--- config.mk ---
export PLATFORM = ihp-sg13g2
export DESIGN_NAME = frame_aligner
export DESIGN_NICKNAME = d
export VERILOG_FILES = /design/src/rtl/frame_aligner.sv
export SDC_FILE = /design/constraint.sdc
export NUM_CORES = 1
export LEC_CHECK = 0
export BUFFER_PORTS_ARGS = -buffer_cell sg13g2_buf_2
export CAP_MARGIN = 15
export CORE_MARGIN = 22
export CORE_UTILIZATION = 50
export CTS_CLUSTER_DIAMETER = 40
export DETAILED_ROUTE_END_ITERATION = 10
export PLACE_DENSITY = 0.75
export SLEW_MARGIN = 20
export SYNTH_ARGS = -nofsm -noshare
export SYNTH_HDL_FRONTEND = slang
export SYNTH_SLANG_ARGS = --single-unit
--- constraint.sdc ---
create_clock -name sample_clk -period 2 [get_ports sample_clk]
set_input_delay 0.2 -clock sample_clk [delete_from_list [all_inputs] [get_ports sample_clk]]
set_output_delay 0.2 -clock sample_clk [all_outputs]
set_load 0.03 [all_outputs]
--- src/rtl/frame_aligner.sv ---
// Word-alignment controller for the ISERDES frame-clock word: bitslips until the word
// matches TARGET, then supervises lock. Define FRAME_ALIGNER_STATS_EN to add the statistics outputs.
module frame_aligner #(
    parameter logic [7:0] TARGET        = 8'h0F,
    parameter int         SETTLE_CYCLES = 4,
    parameter int         LOCK_COUNT    = 16,
    parameter int         LOSS_COUNT    = 4,
    parameter int         MAX_SLIPS     = 8
) (
    input  logic        sample_clk,
    input  logic        reset_n,
    input  logic        enable,
    input  logic [7:0]  clk_data_out,
    output logic        bitslip,
    output logic        aligned,
    output logic        align_err,
    output logic [3:0]  slip_count
`ifdef FRAME_ALIGNER_STATS_EN
    ,
    output logic [15:0] slip_total,
    output logic [7:0]  lock_losses
`endif
);

    localparam logic [3:0] SETTLE_N = 4'(SETTLE_CYCLES);
    localparam logic [7:0] LOCK_N   = 8'(LOCK_COUNT);
    localparam logic [7:0] LOSS_N   = 8'(LOSS_COUNT);
    localparam logic [3:0] MAX_N    = 4'(MAX_SLIPS);

    typedef enum logic [2:0] {
        IDLE   = 3'd0,
        CHECK  = 3'd1,
        SLIP   = 3'd2,
        SETTLE = 3'd3,
        LOCKED = 3'd4,
        FAIL   = 3'd5
    } state_t;

    state_t      state_q;
    logic        bitslip_q;
    logic        aligned_q;
    logic        align_err_q;
    logic [3:0]  slip_count_q;
    logic [3:0]  settle_cnt_q;
    logic [7:0]  match_cnt_q;
    logic [7:0]  loss_cnt_q;
`ifdef FRAME_ALIGNER_STATS_EN
    logic [15:0] slip_total_q;
    logic [7:0]  lock_losses_q;
`endif

    logic word_match;
    assign word_match = (clk_data_out == TARGET);

    always_ff @(posedge sample_clk) begin
        if (!reset_n) begin
            state_q       <= IDLE;
            bitslip_q     <= 1'b0;
            aligned_q     <= 1'b0;
            align_err_q   <= 1'b0;
            slip_count_q  <= 4'd0;
            settle_cnt_q  <= 4'd0;
            match_cnt_q   <= 8'd0;
            loss_cnt_q    <= 8'd0;
`ifdef FRAME_ALIGNER_STATS_EN
            slip_total_q  <= 16'd0;
            lock_losses_q <= 8'd0;
`endif
        end else if (!enable) begin
            // Statistics deliberately survive an enable drop.
            state_q      <= IDLE;
            bitslip_q    <= 1'b0;
            aligned_q    <= 1'b0;
            align_err_q  <= 1'b0;
            slip_count_q <= 4'd0;
            settle_cnt_q <= 4'd0;
            match_cnt_q  <= 8'd0;
            loss_cnt_q   <= 8'd0;
        end else begin
            case (state_q)
                IDLE: begin
                    state_q <= CHECK;
                end
                CHECK: begin
                    if (word_match) begin
                        if (match_cnt_q >= LOCK_N - 8'd1) begin
                            state_q     <= LOCKED;
                            aligned_q   <= 1'b1;
                            match_cnt_q <= LOCK_N;
                            loss_cnt_q  <= 8'd0;
                        end else begin
                            match_cnt_q <= match_cnt_q + 8'd1;
                        end
                    end else if (slip_count_q < MAX_N) begin
                        state_q      <= SLIP;
                        bitslip_q    <= 1'b1;
                        slip_count_q <= slip_count_q + 4'd1;
                        match_cnt_q  <= 8'd0;
`ifdef FRAME_ALIGNER_STATS_EN
                        if (slip_total_q != 16'hFFFF) begin
                            slip_total_q <= slip_total_q + 16'd1;
                        end
`endif
                    end else begin
                        state_q     <= FAIL;
                        align_err_q <= 1'b1;
                        match_cnt_q <= 8'd0;
                    end
                end
                SLIP: begin
                    state_q      <= SETTLE;
                    bitslip_q    <= 1'b0;
                    settle_cnt_q <= 4'd0;
                end
                SETTLE: begin
                    // The word is ignored here while the ISERDES pipeline flushes.
                    if (settle_cnt_q >= SETTLE_N - 4'd1) begin
                        state_q      <= CHECK;
                        settle_cnt_q <= 4'd0;
                    end else begin
                        settle_cnt_q <= settle_cnt_q + 4'd1;
                    end
                end
                LOCKED: begin
                    if (word_match) begin
                        loss_cnt_q <= 8'd0;
                    end else if (loss_cnt_q >= LOSS_N - 8'd1) begin
                        state_q      <= CHECK;
                        aligned_q    <= 1'b0;
                        slip_count_q <= 4'd0;
                        match_cnt_q  <= 8'd0;
                        loss_cnt_q   <= 8'd0;
`ifdef FRAME_ALIGNER_STATS_EN
                        if (lock_losses_q != 8'hFF) begin
                            lock_losses_q <= lock_losses_q + 8'd1;
                        end
`endif
                    end else begin
                        loss_cnt_q <= loss_cnt_q + 8'd1;
                    end
                end
                FAIL: begin
                    state_q     <= FAIL;
                    align_err_q <= 1'b1;
                    bitslip_q   <= 1'b0;
                end
                default: begin
                    state_q <= IDLE;
                end
            endcase
        end
    end

    assign bitslip    = bitslip_q;
    assign aligned    = aligned_q;
    assign align_err  = align_err_q;
    assign slip_count = slip_count_q;
`ifdef FRAME_ALIGNER_STATS_EN
    assign slip_total  = slip_total_q;
    assign lock_losses = lock_losses_q;
`endif

endmodule

==> summary by stage, run 1 <==
Route
In the routed design, unresolved DRC markers number 0. The average detailed-routed wire length per instance is 20.4 um. The routed via count divided by cell count is 5.86. The iteration count of the initial detailed-routing pass is 4.

The number of nets with antenna violations after detailed routing is 0. For this block, the initial DRC count from the detailed router was 64. The via count is 950. After detailed routing, the total wire length is 3300 um.

Timing
The minimum clock period after layout is 1180 ps. The highest achievable clock rate is 851 MHz. The number of max-fanout violations in the final report is 0.

The post-route clock skew is 5.73 ps. Setup repair after global routing left no endpoint under its margin. Adding up every negative setup slack in the final design gives 0 ps. The max-slew violation count is 0. The worst max-slew margin expressed relative to the limit is 0.857.

The final hold violation count is 0. The worst-margin pin slew is 359 ps. The final number of setup-violating endpoints is 0. The ratio of final minimum period to clock period is 0.588.

Synth
The gate count after technology mapping is 121. The fraction of the yosys area taken by sequential cells is 0.479. The number of distinct library cells after synthesis is 27.

The area of the mapped netlist is 1950 um^2. The largest total area in the synthesized netlist belongs to sg13g2_dfrbpq_1. The number of synthesized register bits is 19. For this run, the number of Yosys warnings is 1.

In the post-synthesis netlist, the biggest area contributors are sg13g2_dfrbpq_1 (48%), sg13g2_a21oi_1 (8.9%), sg13g2_nand2b_1 (5.1%). The flip-flop cell with the highest count after synthesis is sg13g2_dfrbpq_1. The share of synthesized area in the top cell type comes to 0.479. Ranked by instance count, the synthesized netlist is headed by sg13g2_a21oi_1 (19), sg13g2_dfrbpq_1 (19), sg13g2_nand2b_1 (11).

The mean area per synthesized cell is 16.1 um^2.

Cells and area
The net count of the finished layout is 174. In the final layout, the share of cells above drive strength 1 is 0.167. The sequential cells in the finished layout cover a total of 931 um^2.

The layout has 227 filler cells. Relative to the synthesized area, the layout overhead comes to 15.2%. The count of antenna diodes in the layout is 0. The area of combinational cells with multiple inputs is 914 um^2. Once layout is complete, the cells apart from fillers number 162.

Place
The count of placed standard cells including taps is 156. The detailed-placement wirelength estimate is 2630 um. At the end of routability-driven placement, the weighted congestion stood at 0.489. The port buffer count is 17.

Job
Across the run, the number of max-cap violations was 0.

Die
The initial standard-cell utilization of the core is 0.519. 18 I/O pins were placed. The area of the die is 11300 um^2. The core region is 3740 um^2.

The die extent in y is 106 um. The design received a total of 0 well taps at floorplan. Row generation in the floorplan step produced 16 rows. The floorplan step set the die width to 106 um.

Clock tree
The clock latency on the worst-skew pair is 190 ps. Hold repair after CTS inserted 0 buffers. After clock tree synthesis, the clock-pin slew on the worst setup and hold paths is 60 ps.

Counting the buffers created by CTS gives 5. Clock tree synthesis found a total of 19 sinks. The buffer type at the clock tree root is sg13g2_buf_2. Post-CTS repair changed the size of 0 cells. The CTS tree is built.

The number of levels the H-tree was split into is 2. The clock passes through at most 2 buffers. Post-CTS timing repair inserted 0 buffers for setup.

Outcome
The run finished with clean final reports.

Power
Power spread over the standard cell area amounts to 303 nW/um^2. Summed over all cells, the static leakage comes to 96.8 nW. The peak ir drop on the vdd network is 1.72 mV.

GRT
For this run, the total global-route usage over all layers was measured as 0.0459. The number of global-route vias before repair was 890. The global-route congestion overflow total is 0.

Entering global routing, the biggest net connects 8 pins. The number of antenna violations at the first check in global routing came to 0. The global-route wire length before repair is 5430 um.

Worst setup path
The data required time at the worst endpoint is 2050 ps. The critical path class is flip-flop to flip-flop. The worst-path maximum fanout is 7. STA classifies the critical path startpoint as a flip-flop.

Data arrives at the worst endpoint at 1230 ps. The endpoint class of the critical path is a flip-flop. Setup slack on the worst reg-to-reg path comes out at 820 ps.

Hold path
The classification of the worst-slack hold path is input pin to flip-flop.
==> routing by layer <==
| metal | vias up | global-route usage | wire (um) | share of wire |
|---|---|---|---|---|
| Metal5 | - | 0 | 0 | 0 |
| Metal4 | 0 | 0 | 114 | 0.035 |
| Metal3 | 30 | 0.0695 | 1370 | 0.41 |
| Metal2 | 414 | 0.121 | 1820 | 0.55 |
| Metal1 | 506 | - | - | - |
==> power by group <==
| part | internal, mW | total [mW] | switching, mW |
|---|---|---|---|
| clock | 0.0510 | 0.126 | 0.0752 |
| combinational | 0.0141 | 0.0351 | 0.0210 |
| sequential | 0.515 | 0.518 | 0.00316 |
| total | 0.580 | 0.680 | 0.0993 |
==> state kept, by name, summed over array words and instances (netlist names) <==
register      flops
aligned           1
bitslip           1
match_cnt_q       5
align_err         1
loss_cnt_q        2
settle_cnt_q      2
slip_count        4
state_q           3
==> cell families (layout without fill, tap and decap cells) <==
logic type             Yosys count  after routing  share of synthesized area
AOI/OAI and AO/OA               33             33                      0.167
buffers and inverters            8             31                     0.0476
DFF                             19             19                      0.479
other                            1             19                    0.00373
and+or+nand+nor                 60             60                      0.303
==> cells in the final DEF (no fill, tap or decap) <==
master            n
sg13g2_nor3_2     2
sg13g2_nor4_2     1
sg13g2_nor2b_2    1
sg13g2_a21oi_1   19
sg13g2_nand2_1    7
sg13g2_o21ai_1    7
sg13g2_a21o_1     1
sg13g2_nand4_1    2
sg13g2_nand3_1    5
sg13g2_and2_1     4
sg13g2_nand2b_1  11
sg13g2_nor2b_1    8
sg13g2_nor3_1     4
sg13g2_a221oi_1   3
sg13g2_buf_2     22
sg13g2_buf_1      5
sg13g2_nor2_1     6
sg13g2_tiehi     19
sg13g2_inv_1      4
sg13g2_and3_1     1
sg13g2_and4_1     1
sg13g2_a22oi_1    3
sg13g2_dfrbpq_1  19
sg13g2_nor4_1     1
sg13g2_nand2b_2   1
sg13g2_nand3b_1   5
==> per-stage QoR <==
step | hold slack [ps] | power (mW) | utilization | setup WS [ps] | cell area (um^2)
floorplan | 273 | 0.547 | - | 996 | 2080
global placement | 285 | 0.559 | 0.585 | 717 | 2190
detailed placement | 285 | 0.560 | 0.585 | 648 | 2190
CTS | 218 | 0.683 | 0.598 | 833 | 2240
global route | 223 | 0.702 | 0.598 | 694 | 2240
finish | 221 | 0.680 | 0.598 | 824 | 2240
==> area by class of cell <==
| cell class | instances | share of cell area |
|---|---|---|
| clock buffers | 5 | 0.0202 |
| repair buffers | 22 | 0.0850 |
| inverters | 3 | 0.00729 |
| tie cells | 19 | 0.0615 |
| multi-input cells | 93 | 0.408 |
| flip-flops and latches | 19 | 0.415 |
| clock inverters | 1 | 0.00243 |
==> worst max-delay path: stages (launching register included) <==
cell             delay (ps)
sg13g2_dfrbpq_1         260
sg13g2_nor2b_1          220
sg13g2_nand2b_2         160
sg13g2_nor3_2           190
sg13g2_nand2b_1          90
sg13g2_a221oi_1         120
==> path summary, 6_finish.rpt <==
kind	from	end	depth (start not counted)
setup / recovery	state_q[0]	slip_count[2]	5
hold / removal	reset_n	slip_count[0]	3
setup reg to reg	state_q[0]	slip_count[2]	5
hold reg to reg	align_err	align_err	2
No activity file was read; power rests on OpenSTA's default activity.
==> run 2: changes to the inputs <==
clock period = 1.2 ns   (was 2 ns; I/O delays follow)
==> run 2 against run 1 <==
  * Utilization increased by 0.73 points
  * Worst setup slack got worse by 700 ps
  * Via count up 1.2%
  * Total power up 69%
  * Register-to-register slack got worse by 700 ps
  * Fmax is 9.6% higher
  * Combinational power up 71%
  * Sequential share of layout area decreased by 0.50 points
  * Critical endpoint unchanged
  * Routed wire length increased by 3.9%
  * Sequential cell count is the same
  * Largest power group unchanged
  * Critical path type unchanged
  * Cell count is 1.9% higher
==> summary by stage, run 2 (synthesized netlist as in run 1, its figures left out) <==
Power
The ratio of total power to cell area is 505 nW/um^2 (+66%). The proportion of power drawn by combinational gates is 0.052 (about the same). The switching part of the total is 0.155 (+0.00911). The leakage power total came to 96.5 nW (-0.34%).

The total design power came to 1.15 mW (+69%). The peak ir drop on the vdd network is 2.49 mV (+45%). The part of the total power dissipated in the clock network was 0.195 (+0.009).

The switching power was 0.178 mW (+79%). The sequential group share of total power is 0.753 (-0.010). The internal power consumption is 0.967 mW (+67%).

Worst setup path
The worst-case reg-to-reg path depth came to 5 (unchanged). The element type at the critical path start is a flip-flop. The cell count along the critical path is 5 (unchanged). The worst setup path is captured at a flip-flop. The worst-path maximum fanout is 6 (-1). The endpoint arrival time on the critical path came to 1120 ps (-110 ps).

The register-to-register setup slack is 130 ps (-700 ps). The cell family contributing the most delay on the critical path is simple AND/OR/NAND/NOR gates. Traced cell by cell, the critical path runs through buf_1 -> nand2b_2 -> nor3_2 -> nand2b_1 -> a221oi_1. The number of buffer and inverter instances along the worst setup path is 1 (+1).

The largest individual stage delay along the critical path comes from the cell sg13g2_dfrbpq_1. The critical path class is flip-flop to flip-flop. The largest incremental delay on the critical path was 220 ps (-40 ps). The data required time at the worst endpoint is 1250 ps (-800 ps).

Route
The highest metal layer with signal wires is Metal4. The average detailed-routed wire length per instance came to 20.8 um (+2.0%). The total length of routed Metal4 wires is 31 um (-73%). The Metal3 routed wirelength came to 1460 um (+6.6%). The total detailed-routing wirelength is 3430 um (+3.9%). The via count is 961 (+1.2%).

The routed via count divided by cell count is 5.82 (-0.68%). The detailed-routing wirelength on Metal2 came to 1940 um (+6.8%). The iteration count of the initial detailed-routing pass was 4 (unchanged). The number of nets with antenna violations after detailed routing is 0 (unchanged). The initial detailed-routing violation count is 93 (+45%). The post-route DRC violation count is 0 (unchanged).

Place
The port buffer count was 17 (unchanged). The cell area reported after detailed placement is 2210 um^2 (+1.1%). The count of placed standard cells including taps is 159 (+1.9%).

The worst slack at placement is 58.5 ps (-589 ps). The detailed-placement wirelength estimate is 2680 um (+1.9%). The final weighted congestion in routability-driven placement is 0.488 (-0.16%).

Cells and area
The post-route non-filler standard cell count is 165 (+1.9%). The count of antenna diodes in the layout is 0 (unchanged). The library cell used most frequently in the layout, excluding fill and tap cells, is sg13g2_buf_2. The flip-flop count of the largest register, all copies and words added is 5 (unchanged). The area of all placed cells without fillers is 2270 um^2 (+1.2%). The net count of the finished layout is 177 (+1.7%).

The filler cell count in the final layout came to 219 (-3.5%). The fraction of final layout cells with drive strength greater than 1 came to 0.176 (+0.00909). The register with the highest flop count is match_cnt_q. Leaving out fill and tap cells, the most frequent cells in the layout are sg13g2_buf_2 (23), sg13g2_a21oi_1 (19), sg13g2_dfrbpq_1 (19), sg13g2_tiehi (19), sg13g2_nand2b_1 (11). The share of the core filled with cells was 0.606 (+0.00727). From synthesis to final layout, the design area changed by 16.6%.

Hold path
The min-delay analysis places its worst path in the category input pin to flip-flop. The instance count along the most critical hold path came to 3 (unchanged).

GRT
The largest net degree at the start of global routing is 8 (unchanged). The number of antenna violations at the first check in global routing is 0 (unchanged). The number of global-route vias before repair is 950 (+6.7%). The overall track demand over capacity in global routing was 0.0468 (+0.000852). The global-route congestion overflow total is 0 (unchanged). The global-route wire length before repair is 5680 um (+4.6%).

Die
The top-level I/O count is 18 (unchanged). The number of rows in the core area is 16 (unchanged). The area of the die is 11300 um^2 (unchanged).

The initial standard-cell utilization of the core is 0.519 (unchanged). The chip width came to 106 um (unchanged). The well tap count came to 0 (unchanged). The die extent in y was 106 um (unchanged). The core outline area was 3740 um^2 (unchanged).

Timing
The final number of setup-violating endpoints came to 0 (unchanged). The final hold violation count is 0 (unchanged). The post-route clock skew came to 8.07 ps (+2.34 ps). The worst hold margin was 161 ps (-59.8 ps). Setup repair after global routing left no endpoint under its margin. The worst-margin pin slew is 262 ps (-96.7 ps). The final critical-path setup slack came to 127 ps (-697 ps).

The worst max-slew margin expressed relative to the limit is 0.895 (+0.0386). The highest achievable clock rate was 932 MHz (+9.6%). The ratio of final minimum period to clock period is 0.894 (+0.306). The max-slew violation count came to 0 (unchanged). The total negative slack for setup checks came to 0 ps (unchanged). The minimum clock period after layout is 1070 ps (-103 ps).

The number of max-fanout violations in the final report is 0 (unchanged).

Clock tree
The number of buffers inserted by post-CTS setup repair is 0 (unchanged). The clock latency on the worst-skew pair is 200 ps (about the same). The count of hold buffers inserted by post-cts repair is 0 (unchanged). The number of levels the H-tree was split into is 2 (unchanged). The clock sink total is 19 (unchanged).

The buffer type at the clock tree root is sg13g2_buf_2. The CTS buffer count is 5 (unchanged). The largest buffer count on any clock path came to 2 (unchanged). The CTS tree is built. The clock-pin transition on the worst setup and hold timing paths is 60 ps (about the same).

Job
The count of maximum capacitance violations is 0 (unchanged).

Outcome
The run finished with clean final reports.
## run 2: changes by cell type in the layout (fill, tap and decap cells not counted)
cell / delta
sg13g2_buf_1: +2
sg13g2_buf_2: +1
sg13g2_nor2b_1: -1
sg13g2_nor2b_2: +1
## run 2: power groups by stage
stage,logic (mW),clock network (mW),registers (mW)
2_1_floorplan,0.0351,0,0.877
3_3_place_gp,0.0568,0,0.877
3_5_place_dp,0.0580,0,0.877
4_1_cts,0.0583,0.236,0.861
5_1_grt,0.0680,0.257,0.860
6_report,0.0600,0.223,0.862
## run 2: worst min-delay path: stages
cell	delay, ps
sg13g2_buf_2	60
sg13g2_nand2_1	100
sg13g2_a21oi_1	50
## run 2: layout make-up
cell class | count | area (um^2) | share of cell area
Sequential cell | 19 | 931 | 0.410
Multi-Input combinational cell | 93 | 918 | 0.405
Timing Repair Buffer | 25 | 214 | 0.0944
Tie cell | 19 | 138 | 0.0608
Clock buffer | 5 | 45.4 | 0.0200
Inverter | 3 | 16.3 | 0.00720
Clock inverter | 1 | 5.44 | 0.00240
## run 2: worst paths after layout
path	endpoint	startpoint
worst max-delay path	slip_count[2]	state_q[2]
worst min-delay path	match_cnt_q[4]	reset_n
worst max register to register	slip_count[2]	state_q[2]
worst min register to register	align_err	align_err
## run 2: layer usage
layer / global-route usage / up-vias
Metal3: 0.0692 / 14
Metal5: 0 / -
Metal4: 0 / 0
Metal1: - / 511
Metal2: 0.126 / 436
## run 2: what timing repair did
| item | CTS | global route |
|---|---|---|
| setup endpoints to repair | 0 | 2 |
| endpoints found under the hold margin | 0 | 0 |
| gates resized for setup | 0 | 1 |
